**config.mk**
```make
export PLATFORM = ihp-sg13g2
export DESIGN_NAME = reset_teardown_seq
export DESIGN_NICKNAME = d
export VERILOG_FILES = /design/src/rtl/reset_teardown_seq.sv
export SDC_FILE = /design/constraint.sdc
export NUM_CORES = 1
export LEC_CHECK = 0
export ABC_AREA = 1
export ABC_CLOCK_PERIOD_IN_PS = 2700
export CORE_ASPECT_RATIO = 1.75
export CORE_MARGIN = 20
export CORE_UTILIZATION = 35
export CTS_CLUSTER_DIAMETER = 60
export DETAILED_ROUTE_END_ITERATION = 8
export DONT_BUFFER_PORTS = 1
export PLACE_DENSITY = 0.53
export REMOVE_ABC_BUFFERS = 1
export SYNTH_ARGS = -nofsm -noshare
export SYNTH_HDL_FRONTEND = slang
export SYNTH_SLANG_ARGS = --single-unit
```
**constraint.sdc**
```tcl
create_clock -name iCLK -period 2.7 [get_ports iCLK]
set_clock_uncertainty 0.2 [all_clocks]
set_input_delay 0.27 -clock iCLK [delete_from_list [all_inputs] [get_ports iCLK]]
set_output_delay 0.27 -clock iCLK [all_outputs]
set_load 0.02 [all_outputs]
```
**src/rtl/reset_teardown_seq.sv**
```systemverilog
// Run-time soft-reset sequencer: drains and asserts the staged domain resets
// in order 2,1,0, holds them all, then releases them in order 0,1,2.
module reset_teardown_seq #(
    parameter int CNT_W   = 24,
    parameter int TIMEOUT = 1024,
    parameter int GAP     = 16,
    parameter int HOLD    = 256
) (
    input  logic       iCLK,
    input  logic       iRST,
    input  logic       iREQ,
    input  logic [2:0] iQUIET,
    output logic       oRST_0,
    output logic       oRST_1,
    output logic       oRST_2,
    output logic [2:0] oDRAIN,
    output logic [2:0] oTO_FLAG,
    output logic       oBUSY,
    output logic       oDONE,
    output logic [3:0] dbg_state
);

    typedef enum logic [3:0] {
        S_IDLE   = 4'd0,
        S_DRAIN2 = 4'd1,
        S_GAP2   = 4'd2,
        S_DRAIN1 = 4'd3,
        S_GAP1   = 4'd4,
        S_DRAIN0 = 4'd5,
        S_GAP0   = 4'd6,
        S_HOLD   = 4'd7,
        S_REL1   = 4'd8,
        S_REL2   = 4'd9
    } state_t;

    localparam logic [CNT_W-1:0] TO_LAST   = CNT_W'(TIMEOUT - 1);
    localparam logic [CNT_W-1:0] GAP_LAST  = CNT_W'(GAP - 1);
    localparam logic [CNT_W-1:0] HOLD_LAST = CNT_W'(HOLD - 1);

    state_t           state_q, state_d;
    logic [CNT_W-1:0] cnt_q, cnt_d;
    logic [2:0]       rst_q, rst_d;
    logic [2:0]       drain_q, drain_d;
    logic [2:0]       to_q, to_d;
    logic             done_q, done_d;

    logic to_end, gap_end, hold_end;

    assign to_end   = (cnt_q == TO_LAST);
    assign gap_end  = (cnt_q == GAP_LAST);
    assign hold_end = (cnt_q == HOLD_LAST);

    always_comb begin
        state_d = state_q;
        rst_d   = rst_q;
        drain_d = drain_q;
        to_d    = to_q;
        done_d  = 1'b0;
        case (state_q)
            S_IDLE: begin
                if (iREQ) begin
                    state_d = S_DRAIN2;
                    drain_d = 3'b100;
                    to_d    = 3'b000;
                end
            end
            // Quiet has priority over a simultaneous timeout, so the flag only
            // records stages that really had to be forced.
            S_DRAIN2: begin
                if (iQUIET[2] || to_end) begin
                    to_d[2]  = to_q[2] | ~iQUIET[2];
                    rst_d[2] = 1'b0;
                    drain_d  = 3'b000;
                    state_d  = S_GAP2;
                end
            end
            S_GAP2: begin
                if (gap_end) begin
                    drain_d = 3'b010;
                    state_d = S_DRAIN1;
                end
            end
            S_DRAIN1: begin
                if (iQUIET[1] || to_end) begin
                    to_d[1]  = to_q[1] | ~iQUIET[1];
                    rst_d[1] = 1'b0;
                    drain_d  = 3'b000;
                    state_d  = S_GAP1;
                end
            end
            S_GAP1: begin
                if (gap_end) begin
                    drain_d = 3'b001;
                    state_d = S_DRAIN0;
                end
            end
            S_DRAIN0: begin
                if (iQUIET[0] || to_end) begin
                    to_d[0]  = to_q[0] | ~iQUIET[0];
                    rst_d[0] = 1'b0;
                    drain_d  = 3'b000;
                    state_d  = S_GAP0;
                end
            end
            S_GAP0: begin
                if (gap_end) state_d = S_HOLD;
            end
            S_HOLD: begin
                if (hold_end) begin
                    rst_d[0] = 1'b1;
                    state_d  = S_REL1;
                end
            end
            S_REL1: begin
                if (gap_end) begin
                    rst_d[1] = 1'b1;
                    state_d  = S_REL2;
                end
            end
            S_REL2: begin
                if (gap_end) begin
                    rst_d[2] = 1'b1;
                    done_d   = 1'b1;
                    state_d  = S_IDLE;
                end
            end
            default: state_d = S_HOLD;
        endcase
    end

    // Every state entry restarts the shared wait counter; IDLE keeps it parked.
    always_comb begin
        cnt_d = cnt_q + 1'b1;
        if (state_d != state_q || state_q == S_IDLE) cnt_d = '0;
    end

    always_ff @(posedge iCLK) begin
        if (iRST) begin
            state_q <= S_HOLD;
            cnt_q   <= '0;
            rst_q   <= 3'b000;
            drain_q <= 3'b000;
            to_q    <= 3'b000;
            done_q  <= 1'b0;
        end else begin
            state_q <= state_d;
            cnt_q   <= cnt_d;
            rst_q   <= rst_d;
            drain_q <= drain_d;
            to_q    <= to_d;
            done_q  <= done_d;
        end
    end

    assign oRST_0    = rst_q[0];
    assign oRST_1    = rst_q[1];
    assign oRST_2    = rst_q[2];
    assign oDRAIN    = drain_q;
    assign oTO_FLAG  = to_q;
    assign oDONE     = done_q;
    assign oBUSY     = (state_q != S_IDLE);
    assign dbg_state = state_q;

endmodule
```
**Word level (Yosys, flattened, before mapping)**

Cells that the tools add are included.

- Div/mod/pow operators: 0
- Multipliers: 0
- Bitwise logic cells: 7
- Multiplexer cells: 34
- Reduce and logical (&&, ||, !) cells: 22
- Add/sub/neg operators: 1
- Shift-type cells: 0
- Magnitude comparators: 0
- Equal/unequal tests: 22

Operators by type and width:

| cell | count |
|---|---|
| $mux W4 | 10 |
| $pmux W4 S10 | 1 |
| $add A24 B1 Y24 const B | 1 |
| $eq A24 B10 Y1 const B | 1 |
| $eq A24 B4 Y1 const B | 1 |
| $eq A24 B8 Y1 const B | 1 |
| $mux W3 | 7 |
| $ne A2 B2 Y1 const B | 9 |
| $pmux W3 S6 | 1 |
| $reduce_and A3 Y1 | 6 |
| $eq A4 B3 Y1 const B | 4 |
| $pmux W1 S2 | 6 |
| $reduce_bool A2 Y1 | 6 |
| $mux W1 | 9 |
| $eq A4 B2 Y1 const B | 2 |
| $eq A4 B4 Y1 const B | 2 |
| $reduce_and A7 Y1 | 1 |
| $reduce_bool A6 Y1 | 1 |
| $eq A4 B1 Y1 const B | 1 |
| $logic_not A4 Y1 | 1 |
| $logic_or A1 B1 Y1 | 4 |
| $ne A4 B4 Y1 | 1 |
| $not A1 Y1 | 4 |
| $reduce_bool A4 Y1 | 1 |
| other kinds (2) | 5 |

- Bits in read-only memories: 0
- Latch bits: 0
- Logic and storage cells: 96
- Bits in writable memories: 0
- Input bits: 6
- Output and inout port bits: 15
- Memories: 0
- Flip-flop bits (word level): 38

**Depth between registers and ports, before layout**

Gate-level depths: netlist of run 1.

- Depth after elaboration: 7
- Depth in mapped cells: 16
- Mapped depth without buffers: 15

**Worst setup path after synthesis of run 1**

Ideal clock, no wire load.

- Path kind: register to register
- From: reg cnt_q[0]
- To: reg cnt_q[23]
- Clock period less this slack: 1905 ps
- Slack: 795 ps
- Data arrival time: 1586 ps
- Required time: 2381 ps
- Setup time: 119 ps
- Buffers on the path: 0
- Stages on the path, launching flop included: 12
- Cell sequence: dfrbpq_1 nand2_2 nor3_2 nand4_1 nor3_2 nand3_1 nor3_2 nand3_1 nor3_2 nand2_2 nand2b_2 nor2b_2

- Word-level cells in the longest chain between the ends: 7
- Elaborated cells on any way between the ends: 20
- Classes of those cells: 1 x add/sub; 4 x eq/ne; 10 x mux; 5 x reduce/logical

RTL lines:

| item | RTL line | source |
|---|---|---|
| start: declaration | 41 | `logic [CNT_W-1:0] cnt_q, cnt_d;` |
| start signal: assignment | 147 | `cnt_q <= cnt_d;` |
| $eq A24 B10 Y1 | 49 | `assign to_end = (cnt_q == TO_LAST);` |
| $logic_or A1 B1 Y1 (on tied branches) | 98, 70, 84 |  |
| $mux W4 (on tied branches) | 98, 70, 84 |  |
| $pmux W4 S10 | 59 | `case (state_q)` |
| $ne A4 B4 Y1 | 134 | `if (state_d != state_q \|\| state_q == S_IDLE) cnt_d = '0;` |
| $logic_or A1 B1 Y1 | 134 |  |
| $reduce_or A2 Y1 (no line) | - |  |

Several ways; a longest one is shown, not always the timed one.
A chain may end at the register's enable or synchronous reset.

**Worst setup path after layout of run 1**

- From: reg cnt_q[0]
- To: reg cnt_q[16]

Same word-level chain as after synthesis.

==> results of run 1 <==
## cell usage in the layout (no fill, tap or decap), drive strengths merged
| master | n |
|---|---|
| nor2 | 49 |
| dfrbpq | 38 |
| tiehi | 38 |
| inv | 35 |
| nand2 | 24 |
| a21oi | 17 |
| nor3 | 17 |
| nand3 | 14 |
| buf | 13 |
| nor4 | 9 |
| xnor2 | 7 |
| nand2b | 6 |
| nor2b | 6 |
| o21ai | 5 |
| and2 | 5 |
| nand4 | 4 |
| a22oi | 2 |
| and3 | 2 |
| dlygate4sd3 | 2 |
| a221oi | 1 |
## worst reg2reg max path, stage delays in order (launching register included)
cell and delay (ps):
dfrbpq_1 220, nand2_2 70, nor3_2 160, nand4_1 240, nor3_2 210, nand2_1 180
nand2_1 90, nor2b_1 60, nor2_1 150, and2_1 150, nor2_2 80, nor2_2 110
inv_1 120, buf_1 170, nor2_1 90
## area by class of cell
| cell class | instances | area (µm²) |
|---|---|---|
| multi-input combinational | 168 | 1520 |
| tie | 38 | 276 |
| clock inverter | 2 | 10.9 |
| sequential | 38 | 1860 |
| timing repair buffer | 6 | 61.7 |
| inverter | 33 | 180 |
| fill | 626 | 5770 |
| clock buffer | 9 | 131 |
## state kept, by name, indices dropped and copies added (netlist names)
signal and cells:
rst_q 3, cnt_q 24, oDONE 1, dbg_state 4, oDRAIN 3, oTO_FLAG 3
## logic make-up after synthesis
| family | after synthesis | share of synthesized area [%] |
|---|---|---|
| AND/OR/NAND/NOR | 136 | 33.0 |
| buffers and inverters | 35 | 5.46 |
| AO/OA/AOI/OAI | 25 | 6.57 |
| XOR/XNOR | 7 | 2.83 |
| flip-flops | 38 | 51.9 |
| other | 1 | 0.202 |
## metrics by stage
stage,utilization (%),hold WS (ps),worst slack (ps)
finish,41.2,10.9,283
global route,41.2,2.03,8.85
CTS,41.0,1.42,257
detailed placement,39.4,99.9,274
global placement,39.4,97.1,335
floorplan,-,73.6,795
## worst paths after layout
check             cells after the start  startpoint          end
hold reg to reg                       2   cnt_q[21]    cnt_q[21]
hold / removal                        3   iQUIET[0]  oTO_FLAG[0]
setup / recovery                     14    cnt_q[0]    cnt_q[16]
setup reg to reg                     14    cnt_q[0]    cnt_q[16]
## layer usage
layer   GRT usage, %  up-vias
Metal3          5.87       35
Metal4             0        0
Metal5             0        -
Metal2          13.3      698
Metal1             -      888
## timing repair
item / 4_1_cts / 5_1_grt
hold buffers: 1 / 1
endpoints found under the hold margin: 4 / 1
setup buffers: 0 / 0
## power groups by stage
stage	Sequential, mW	Combinational [mW]	Clock (mW)
3_3_place_gp	0.931	0.314	0
5_1_grt	0.927	0.353	0.286
2_1_floorplan	0.912	0.231	0
4_1_cts	0.923	0.314	0.264
6_report	0.917	0.316	0.253
3_5_place_dp	0.933	0.311	0
==> results.py, run 1 <==
metrics = {
    "pwr": {
        "power_frac_comb_pct": 21.2,
        "switching_share_pct": 27.5,
        "ir_worst_vdd_uv": 3100,
        "power.switching_uw": 409,
        "internal-power_mw": 1.08,
        "power.density_nw_per_um2": 368,
        "pwr-share-clk_pct": 17.0,
        "seqPwrFrac_pct": 61.7,
        "p_leak_nw": 369,
        "p_total_mw": 1.49,
    },
    "yosys": {
        "synth_seq_cells": 38,
        "synth.distinct_cells": 25,
        "netlist.area_leader.share_pct": 51.9,
        "yosys.area.top_type": "dfrbpq_1",
        "yosys-top-cells-count": "nor2_1 (47), dfrbpq_1 (38), inv_1 (33)",
        "synth-seq-area-share_pct": 51.9,
        "synth_area_leaders": "dfrbpq_1 (52%), nor2_1 (9.5%), inv_1 (5.0%)",
        "synthCells": 242,
        "synthFlopType": "dfrbpq_1",
        "synth.most_common_cell": "nor2_1",
        "syn_area_per_cell_um2": 14.8,
        "synth_area_um2": 3590,
        "yosysWarnings": 1,
    },
    "worst_setup_path": {
        "worst-path-buf-inv": 2,
        "path_cells": "nand2_2 -> nor3_2 -> nand4_1 -> nor3_2 -> nand2_1 -> nand2_1 -> nor2b_1 -> nor2_1 -> and2_1 -> nor2_2 -> nor2_2 -> inv_1 -> buf_1 -> nor2_1",
        "crit_required_ps": 2600,
        "end_kind": "register",
        "start_kind": "register",
        "critPathTopFamily": "simple AND/OR/NAND/NOR gates",
        "max_stage_delay_ps": 240,
        "crit_slowest_cell": "nand4_1",
        "critPathKind": "reg2reg",
        "path_max_fanout": 8,
        "worst_ep_arrival_time_ps": 2320,
        "r2r_slack_ps": 280,
    },
    "timing": {
        "tightest_slew_ps": 284,
        "finalCritPeriodShare_pct": 89.5,
        "period_minus_slack_ps": 2420,
        "setup_viol": 0,
        "drv_fanout": 0,
        "finalHoldViolCount": 0,
        "maxSlewViolCount": 0,
        "fmax_ghz": 0.414,
        "relSlewSlack_pct": 88.7,
        "rsz0062_at_grt": "no",
        "tns_ps": 0,
    },
    "grt": {
        "grt_pass1_wl_um": 9830,
        "grt_max_degree": 9,
        "grt_pass1_vias": 1525,
        "grtUsageTotal_pct": 4.54,
        "overflow": 0,
        "antenna_found_initial": 0,
    },
    "die": {
        "start_util_pct": 36.6,
        "coreArea_um2": 9810,
        "die_x_um": 117,
        "taps": 0,
        "die_h_um": 174,
        "rows": 34,
        "die_area_um2": 20300,
        "ios": 21,
    },
    "detailed_routing": {
        "routed_via_density": 5.51,
        "dr_wl_metal4_um": 178,
        "drc": 0,
        "metal3_length_um": 2270,
        "top_layer_used": "Metal4",
        "ant_nets": 0,
        "drt_iter0_drc": 97,
        "drt_wl_total_um": 6290,
        "vias": 1621,
        "wl_per_cell_um": 21.4,
        "drt-metal2-wl_um": 3840,
        "first_pass_iters": 5,
    },
    "cts": {
        "htree_levels": 3,
        "ctsLongestPathBuffers": 2,
        "tritoncts": "done",
        "cts_sinks": 38,
        "cts_made_buffers": 9,
        "clkSlewWorstSetupHoldPaths_ps": 40,
        "post_cts_resized": 0,
        "clock-root-buffer": "buf_4",
        "clock_latency_ps": 230,
    },
    "job": {
        "drv_cap": 0,
    },
    "layout": {
        "layout-drive-gt1-share_pct": 6.46,
        "design_area_um2": 4040,
        "num_antenna_cells": 0,
        "fin_cells": 294,
        "layout.nets": 300,
        "area_growth_pct": 12.7,
    },
    "placed_design": {
        "dp_hpwl_um": 4990,
        "portBuffers": 0,
        "dpl_cell_area_um2": 3870,
        "dpl.cell_count": 281,
        "gp_congestion": 0.481,
    },
    "outcome": {
        "status": "completed",
    },
    "worst_hold_path": {
        "hold_class": "in2reg",
    },
}
Power figures use the tool's default switching activity.
==> inputs of run 2 (changes only) <==
CORE_ASPECT_RATIO = not set   (was 1.75)
==> results.py, run 2 (synthesis results as in run 1) <==
metrics = {
    "pwr": {
        "power.density_nw_per_um2": 364,
        "p_leak_nw": 375,
        "ir_worst_vdd_uv": 2010,
        "p_total_mw": 1.47,
    },
    "cts": {
        "ctsLongestPathBuffers": 2,
        "tritoncts": "done",
        "clock-root-buffer": "buf_4",
        "clock_latency_ps": 230,
        "clkSlewWorstSetupHoldPaths_ps": 40,
        "htree_levels": 3,
        "cts_sinks": 38,
        "cts_made_buffers": 9,
    },
    "worst_setup_path": {
        "r2r-start": "cnt_q[0]",
        "worst_ep_arrival_time_ps": 2180,
        "critPathTopFamily": "simple AND/OR/NAND/NOR gates",
        "critPathKind": "reg2reg",
        "path_max_fanout": 8,
        "crit_slowest_cell": "nand4_1",
        "start_kind": "register",
        "path_cells": "nand2_2 -> nor3_2 -> nand4_1 -> nor3_2 -> nand2_1 -> nand2_1 -> nor2b_1 -> nor2_1 -> and2_1 -> nor2_2 -> nor2_2 -> inv_1 -> buf_1 -> nor2_1",
        "worst-path-buf-inv": 2,
        "crit_path_start": "cnt_q[0]",
        "crit_required_ps": 2600,
        "end_kind": "register",
        "max_stage_delay_ps": 240,
    },
    "timing": {
        "finalHoldViolCount": 0,
        "setup_viol": 0,
        "maxSlewViolCount": 0,
        "tns_ps": 0,
        "drv_fanout": 0,
        "finalCritPeriodShare_pct": 84.5,
        "rsz0062_at_grt": "no",
        "fmax_ghz": 0.438,
        "relSlewSlack_pct": 91.0,
        "tightest_slew_ps": 225,
        "period_minus_slack_ps": 2280,
    },
    "grt": {
        "grt_max_degree": 9,
        "grtUsageTotal_pct": 4.38,
        "antenna_found_initial": 0,
        "grt_pass1_vias": 1663,
        "grt_pass1_wl_um": 9470,
        "overflow": 0,
    },
    "die": {
        "taps": 0,
        "die_area_um2": 19900,
        "ios": 21,
        "rows": 26,
        "start_util_pct": 36.2,
        "die_h_um": 141,
        "coreArea_um2": 9910,
        "die_x_um": 141,
    },
    "outcome": {
        "status": "completed",
    },
    "worst_hold_path": {
        "hold_class": "in2reg",
        "worstHoldStart": "iQUIET[0]",
    },
    "placed_design": {
        "dpl.cell_count": 281,
        "dp_hpwl_um": 4510,
        "portBuffers": 0,
        "gp_congestion": 0.453,
    },
    "layout": {
        "largest_reg_flops": 24,
        "area_growth_pct": 12.6,
        "fillers": 628,
        "fin_cells": 295,
        "num_antenna_cells": 0,
        "mostFrequentLayoutCells": "nor2_1 (47), dfrbpq_1 (38), tiehi (38), inv_1 (35), nand2_1 (22)",
        "regMostFlops": "cnt_q",
        "layout-drive-gt1-share_pct": 6.44,
        "final_common_cell": "nor2_1",
        "layout.nets": 301,
    },
    "detailed_routing": {
        "drt_wl_total_um": 5800,
        "wl_per_cell_um": 19.7,
        "drt_iter0_drc": 106,
        "drc": 0,
        "first_pass_iters": 4,
        "routed_via_density": 5.58,
        "ant_nets": 0,
        "vias": 1646,
    },
    "job": {
        "drv_cap": 0,
    },
}
[run 2: cell types whose count changed in the layout (fill, tap and decap cells not counted), sizes merged]
cell         previous run  this run
buf                    13        15
dlygate4sd3             2         1
[run 2: layout make-up]
cell class	count	area [µm²]	area share, %
multi-input cells	168	1520	37.7
inverters	33	180	4.45
tie cells	38	276	6.83
flip-flops and latches	38	1860	46.1
repair buffers	7	59.9	1.48
clock buffers	9	131	3.23
clock inverters	2	10.9	0.269
[run 2: final timing paths]
path | to | slack, ps | depth (start not counted)
setup / recovery | cnt_q[14] | 420 | 14
hold / removal | oTO_FLAG[0] | 20 | 3
setup reg to reg | cnt_q[14] | 420 | 14
hold reg to reg | cnt_q[2] | 100 | 2
[run 2: worst reg2reg max path: stages (launching register included)]
cell	delay, ps
dfrbpq_1	220
nand2_2	70
nor3_2	150
nand4_1	240
nor3_2	170
nand2_1	120
nand2_1	90
nor2b_1	60
nor2_1	140
and2_1	150
nor2_2	80
nor2_2	120
inv_1	110
buf_1	170
nor2_1	80
[run 2: through the flow]
step	area [µm²]	hold slack (ps)	utilization [%]	setup WS, ps
3_5_place_dp	3870	92.1	39.0	322
3_3_place_gp	3870	102	39.0	410
2_1_floorplan	3840	73.6	-	795
5_1_grt	4040	1.97	40.8	103
4_1_cts	4030	9.49	40.6	304
6_report	4040	21.3	40.8	418
[run 2: metal layers]
layer	share of wire, %	up-vias	track usage, %	wire length (µm)
Metal1	-	892	-	-
Metal2	52	725	11.3	3030
Metal3	45	29	6.83	2600
Metal4	2.8	0	0	164
Metal5	0	-	0	0
[run 2: where the power goes]
part	switching, mW	internal, mW
combinational	0.200	0.105
sequential	0.0700	0.846
clock	0.127	0.124
total	0.397	1.08
[run 2: repair_timing]
action | 4_1_cts | 5_1_grt
hold buffers | 1 | 0
gates resized for setup | 0 | 0
setup endpoints to repair | 0 | 2
endpoints found under the hold margin | 4 | 0
setup buffers | 0 | 2
==> inputs of run 3 (changes only) <==
ABC_AREA = 0   (was 1)
ABC_CLOCK_PERIOD_IN_PS = 1800   (was 2700)
PLACE_DENSITY = 0.55   (was 0.53)
clock period = 1.8 ns   (was 2.7 ns; I/O delays follow)
==> results.py, run 3 <==
metrics = {
    "layout": {
        "regMostFlops": "cnt_q",
        "largest_reg_flops": 24,
        "design_area_um2": 5230,
        "fillers": 728,
        "final_common_cell": "buf_1",
        "area_growth_pct": 23.7,
        "layout.nets": 370,
        "layout-drive-gt1-share_pct": 13.5,
        "num_antenna_cells": 0,
        "mostFrequentLayoutCells": "buf_1 (44), tiehi (38), dfrbpq_1 (37), nand2b_1 (23)",
        "final_util_pct": 45.1,
    },
    "die": {
        "rows": 28,
        "ios": 21,
        "die_x_um": 150,
        "start_util_pct": 36.5,
        "coreArea_um2": 11600,
        "die_h_um": 150,
        "taps": 0,
        "die_area_um2": 22500,
    },
    "placed_design": {
        "dp_slack_ps": -52.3,
        "dp_hpwl_um": 5730,
        "dpl_cell_area_um2": 4670,
        "portBuffers": 0,
        "gp_congestion": 0.457,
    },
    "timing": {
        "maxSlewViolCount": 0,
        "finalCritPeriodShare_pct": 103,
        "rsz0062_at_grt": "yes",
        "period_minus_slack_ps": 1850,
        "hold_slack_ps": -199,
        "setup_viol": 24,
        "drv_fanout": 0,
        "fmax_ghz": 0.540,
        "setup_ws_ps": -51.9,
        "finalHoldViolCount": 25,
        "tightest_slew_ps": 260,
        "relSlewSlack_pct": 89.6,
    },
    "yosys": {
        "synthXorXnorAreaFrac_pct": 5.15,
        "synthMuxAreaShare_pct": 1.29,
        "synth-seq-area-share_pct": 44.1,
        "synth_comb_area_leader": "simple AND/OR/NAND/NOR gates",
        "synth.distinct_cells": 34,
        "syn_area_per_cell_um2": 16.2,
        "synth_area_um2": 4220,
        "yosysWarnings": 1,
        "yosys.area.top_type": "dfrbpq_1",
        "yosys-top-cells-count": "dfrbpq_1 (38), nand2b_1 (23), a21oi_1 (18)",
        "synth_seq_cells": 38,
        "netlist.area_leader.share_pct": 44.1,
        "synth.most_common_cell": "dfrbpq_1",
        "synthFlopType": "dfrbpq_1",
        "synth_area_leaders": "dfrbpq_1 (44%), nand2b_1 (4.9%), a221oi_1 (4.1%)",
        "synth_compound_area_share_pct": 14.8,
        "synth-simple-area-share_pct": 28.5,
        "synthCells": 261,
    },
    "cts": {
        "tritoncts": "done",
        "hold_buffers": 15,
        "clock-root-buffer": "buf_4",
        "ctsLongestPathBuffers": 2,
        "cts_made_buffers": 9,
        "clock_latency_ps": 230,
        "htree_levels": 3,
        "clkSlewWorstSetupHoldPaths_ps": 40,
        "cts_sinks": 38,
    },
    "worst_hold_path": {
        "min_delay_path_depth": 1,
        "hold_class": "in2reg",
        "worstHoldStart": "iRST",
        "whs_endpoint": "cnt_q[18]",
    },
    "worst_setup_path": {
        "path_max_fanout": 5,
        "r2r.worst_path.cells": 8,
        "cpMostUsedCell": "a221oi_1",
        "max_stage_delay_ps": 240,
        "r2r-start": "cnt_q[11]",
        "r2r_end": "cnt_q[8]",
        "path_cells": "nor4_2 -> nand4_1 -> buf_1 -> or4_1 -> a221oi_1 -> mux2_2 -> buf_4 -> a221oi_1",
        "end_kind": "register",
        "crit_required_ps": 1690,
        "worst_ep_arrival_time_ps": 1740,
        "start_kind": "register",
        "critPathKind": "reg2reg",
        "r2r_slack_ps": -50,
        "crit_slowest_cell": "mux2_2",
    },
    "detailed_routing": {
        "routed_via_density": 5.68,
        "wl_per_cell_um": 22.3,
        "first_pass_iters": 5,
        "drt_iter0_drc": 93,
        "drc": 0,
        "vias": 2067,
        "drt_wl_total_um": 8100,
        "ant_nets": 0,
    },
    "grt": {
        "grt_pass1_wl_um": 13000,
        "overflow": 0,
        "grt_use_metal4_pct": 0.251,
        "grt_max_degree": 37,
        "use_metal3_pct": 8.14,
        "grt_pass1_vias": 2137,
        "antenna_found_initial": 0,
        "grtUsageTotal_pct": 5.20,
        "grt_util_metal2_pct": 13.0,
        "grt_busiest_layer": "Metal2",
    },
    "outcome": {
        "violations": "negative hold slack, negative setup slack",
        "status": "finished, violations left",
    },
    "pwr": {
        "power.density_nw_per_um2": 330,
        "p_leak_nw": 416,
        "ir_worst_vdd_uv": 3060,
        "p_total_mw": 1.73,
    },
    "job": {
        "drv_cap": 0,
    },
}
run 3: cell types whose count changed in the layout (fill, tap and decap cells not counted), sizes merged, moves of 8 or more:
cell and change:
buf +51, nor2 -38, inv -24, nand2b +19, dlygate4sd3 +14, or2 +13, a21oi +11, a221oi +11
nor3 -9, nand2 -8
run 3: worst max-delay path by stage:
stage               startpoint   endpoint  depth (start not counted)
CTS                   cnt_q[3]   cnt_q[8]                          8
global route         cnt_q[11]   cnt_q[8]                          8
floorplan             cnt_q[1]  cnt_q[18]                          6
detailed placement   cnt_q[11]   cnt_q[8]                          7
global placement     cnt_q[11]   cnt_q[5]                          7
finish               cnt_q[11]   cnt_q[8]                          8
run 3: repair_timing:
item | CTS | global route
endpoints found under the setup margin | 22 | 27
hold endpoints to repair | 38 | 25
pin swaps | 4 | 13
setup buffers | 4 | 9
cloned | 0 | 0
resized for setup | 3 | 12
run 3: logic make-up (layout without fill, tap and decap cells):
group                     after synthesis  count (layout)
and+or+nand+nor                       124             124
AOI/OAI and AO/OA                      54              54
DFF                                    38              38
buffers and inverters                  26              92
xor gates and xnor gates               15              15
muxes                                   3               3
other                                   1              38
run 3: layer usage:
metal | routed length (µm) | up-vias
Metal2 | 4260 | 911
Metal4 | 224 | 0
Metal3 | 3620 | 41
Metal1 | - | 1115
Metal5 | 0 | -
run 3: area by class of cell:
type	count	area, µm²	area share (%)
inverters	9	49.0	0.938
flip-flops and latches	38	1860	35.7
repair buffers	72	751	14.4
tie cells	38	276	5.28
clock inverters	2	10.9	0.208
multi-input cells	196	2140	41.0
clock buffers	9	131	2.50
run 3: critical path, delay by kind of cell (launching register included):
family	cells	cell delay (ps)
flops	1	200
compound gates	2	330
buf+inv	2	210
mux	1	240
simple gates	3	520
run 3: where the power goes:
| part | internal (mW) | switching [mW] |
|---|---|---|
| Combinational | 0.0920 | 0.0833 |
| Sequential | 1.15 | 0.00993 |
| Clock | 0.186 | 0.201 |
run 3: metrics by stage:
| step | TNS, ps | std cells |
|---|---|---|
| CTS | 0 | 355 |
| detailed placement | -213 | 325 |
| global route | -2630 | 364 |
| floorplan | -6450 | 281 |
| finish | -717 | 364 |
| global placement | 0 | 325 |
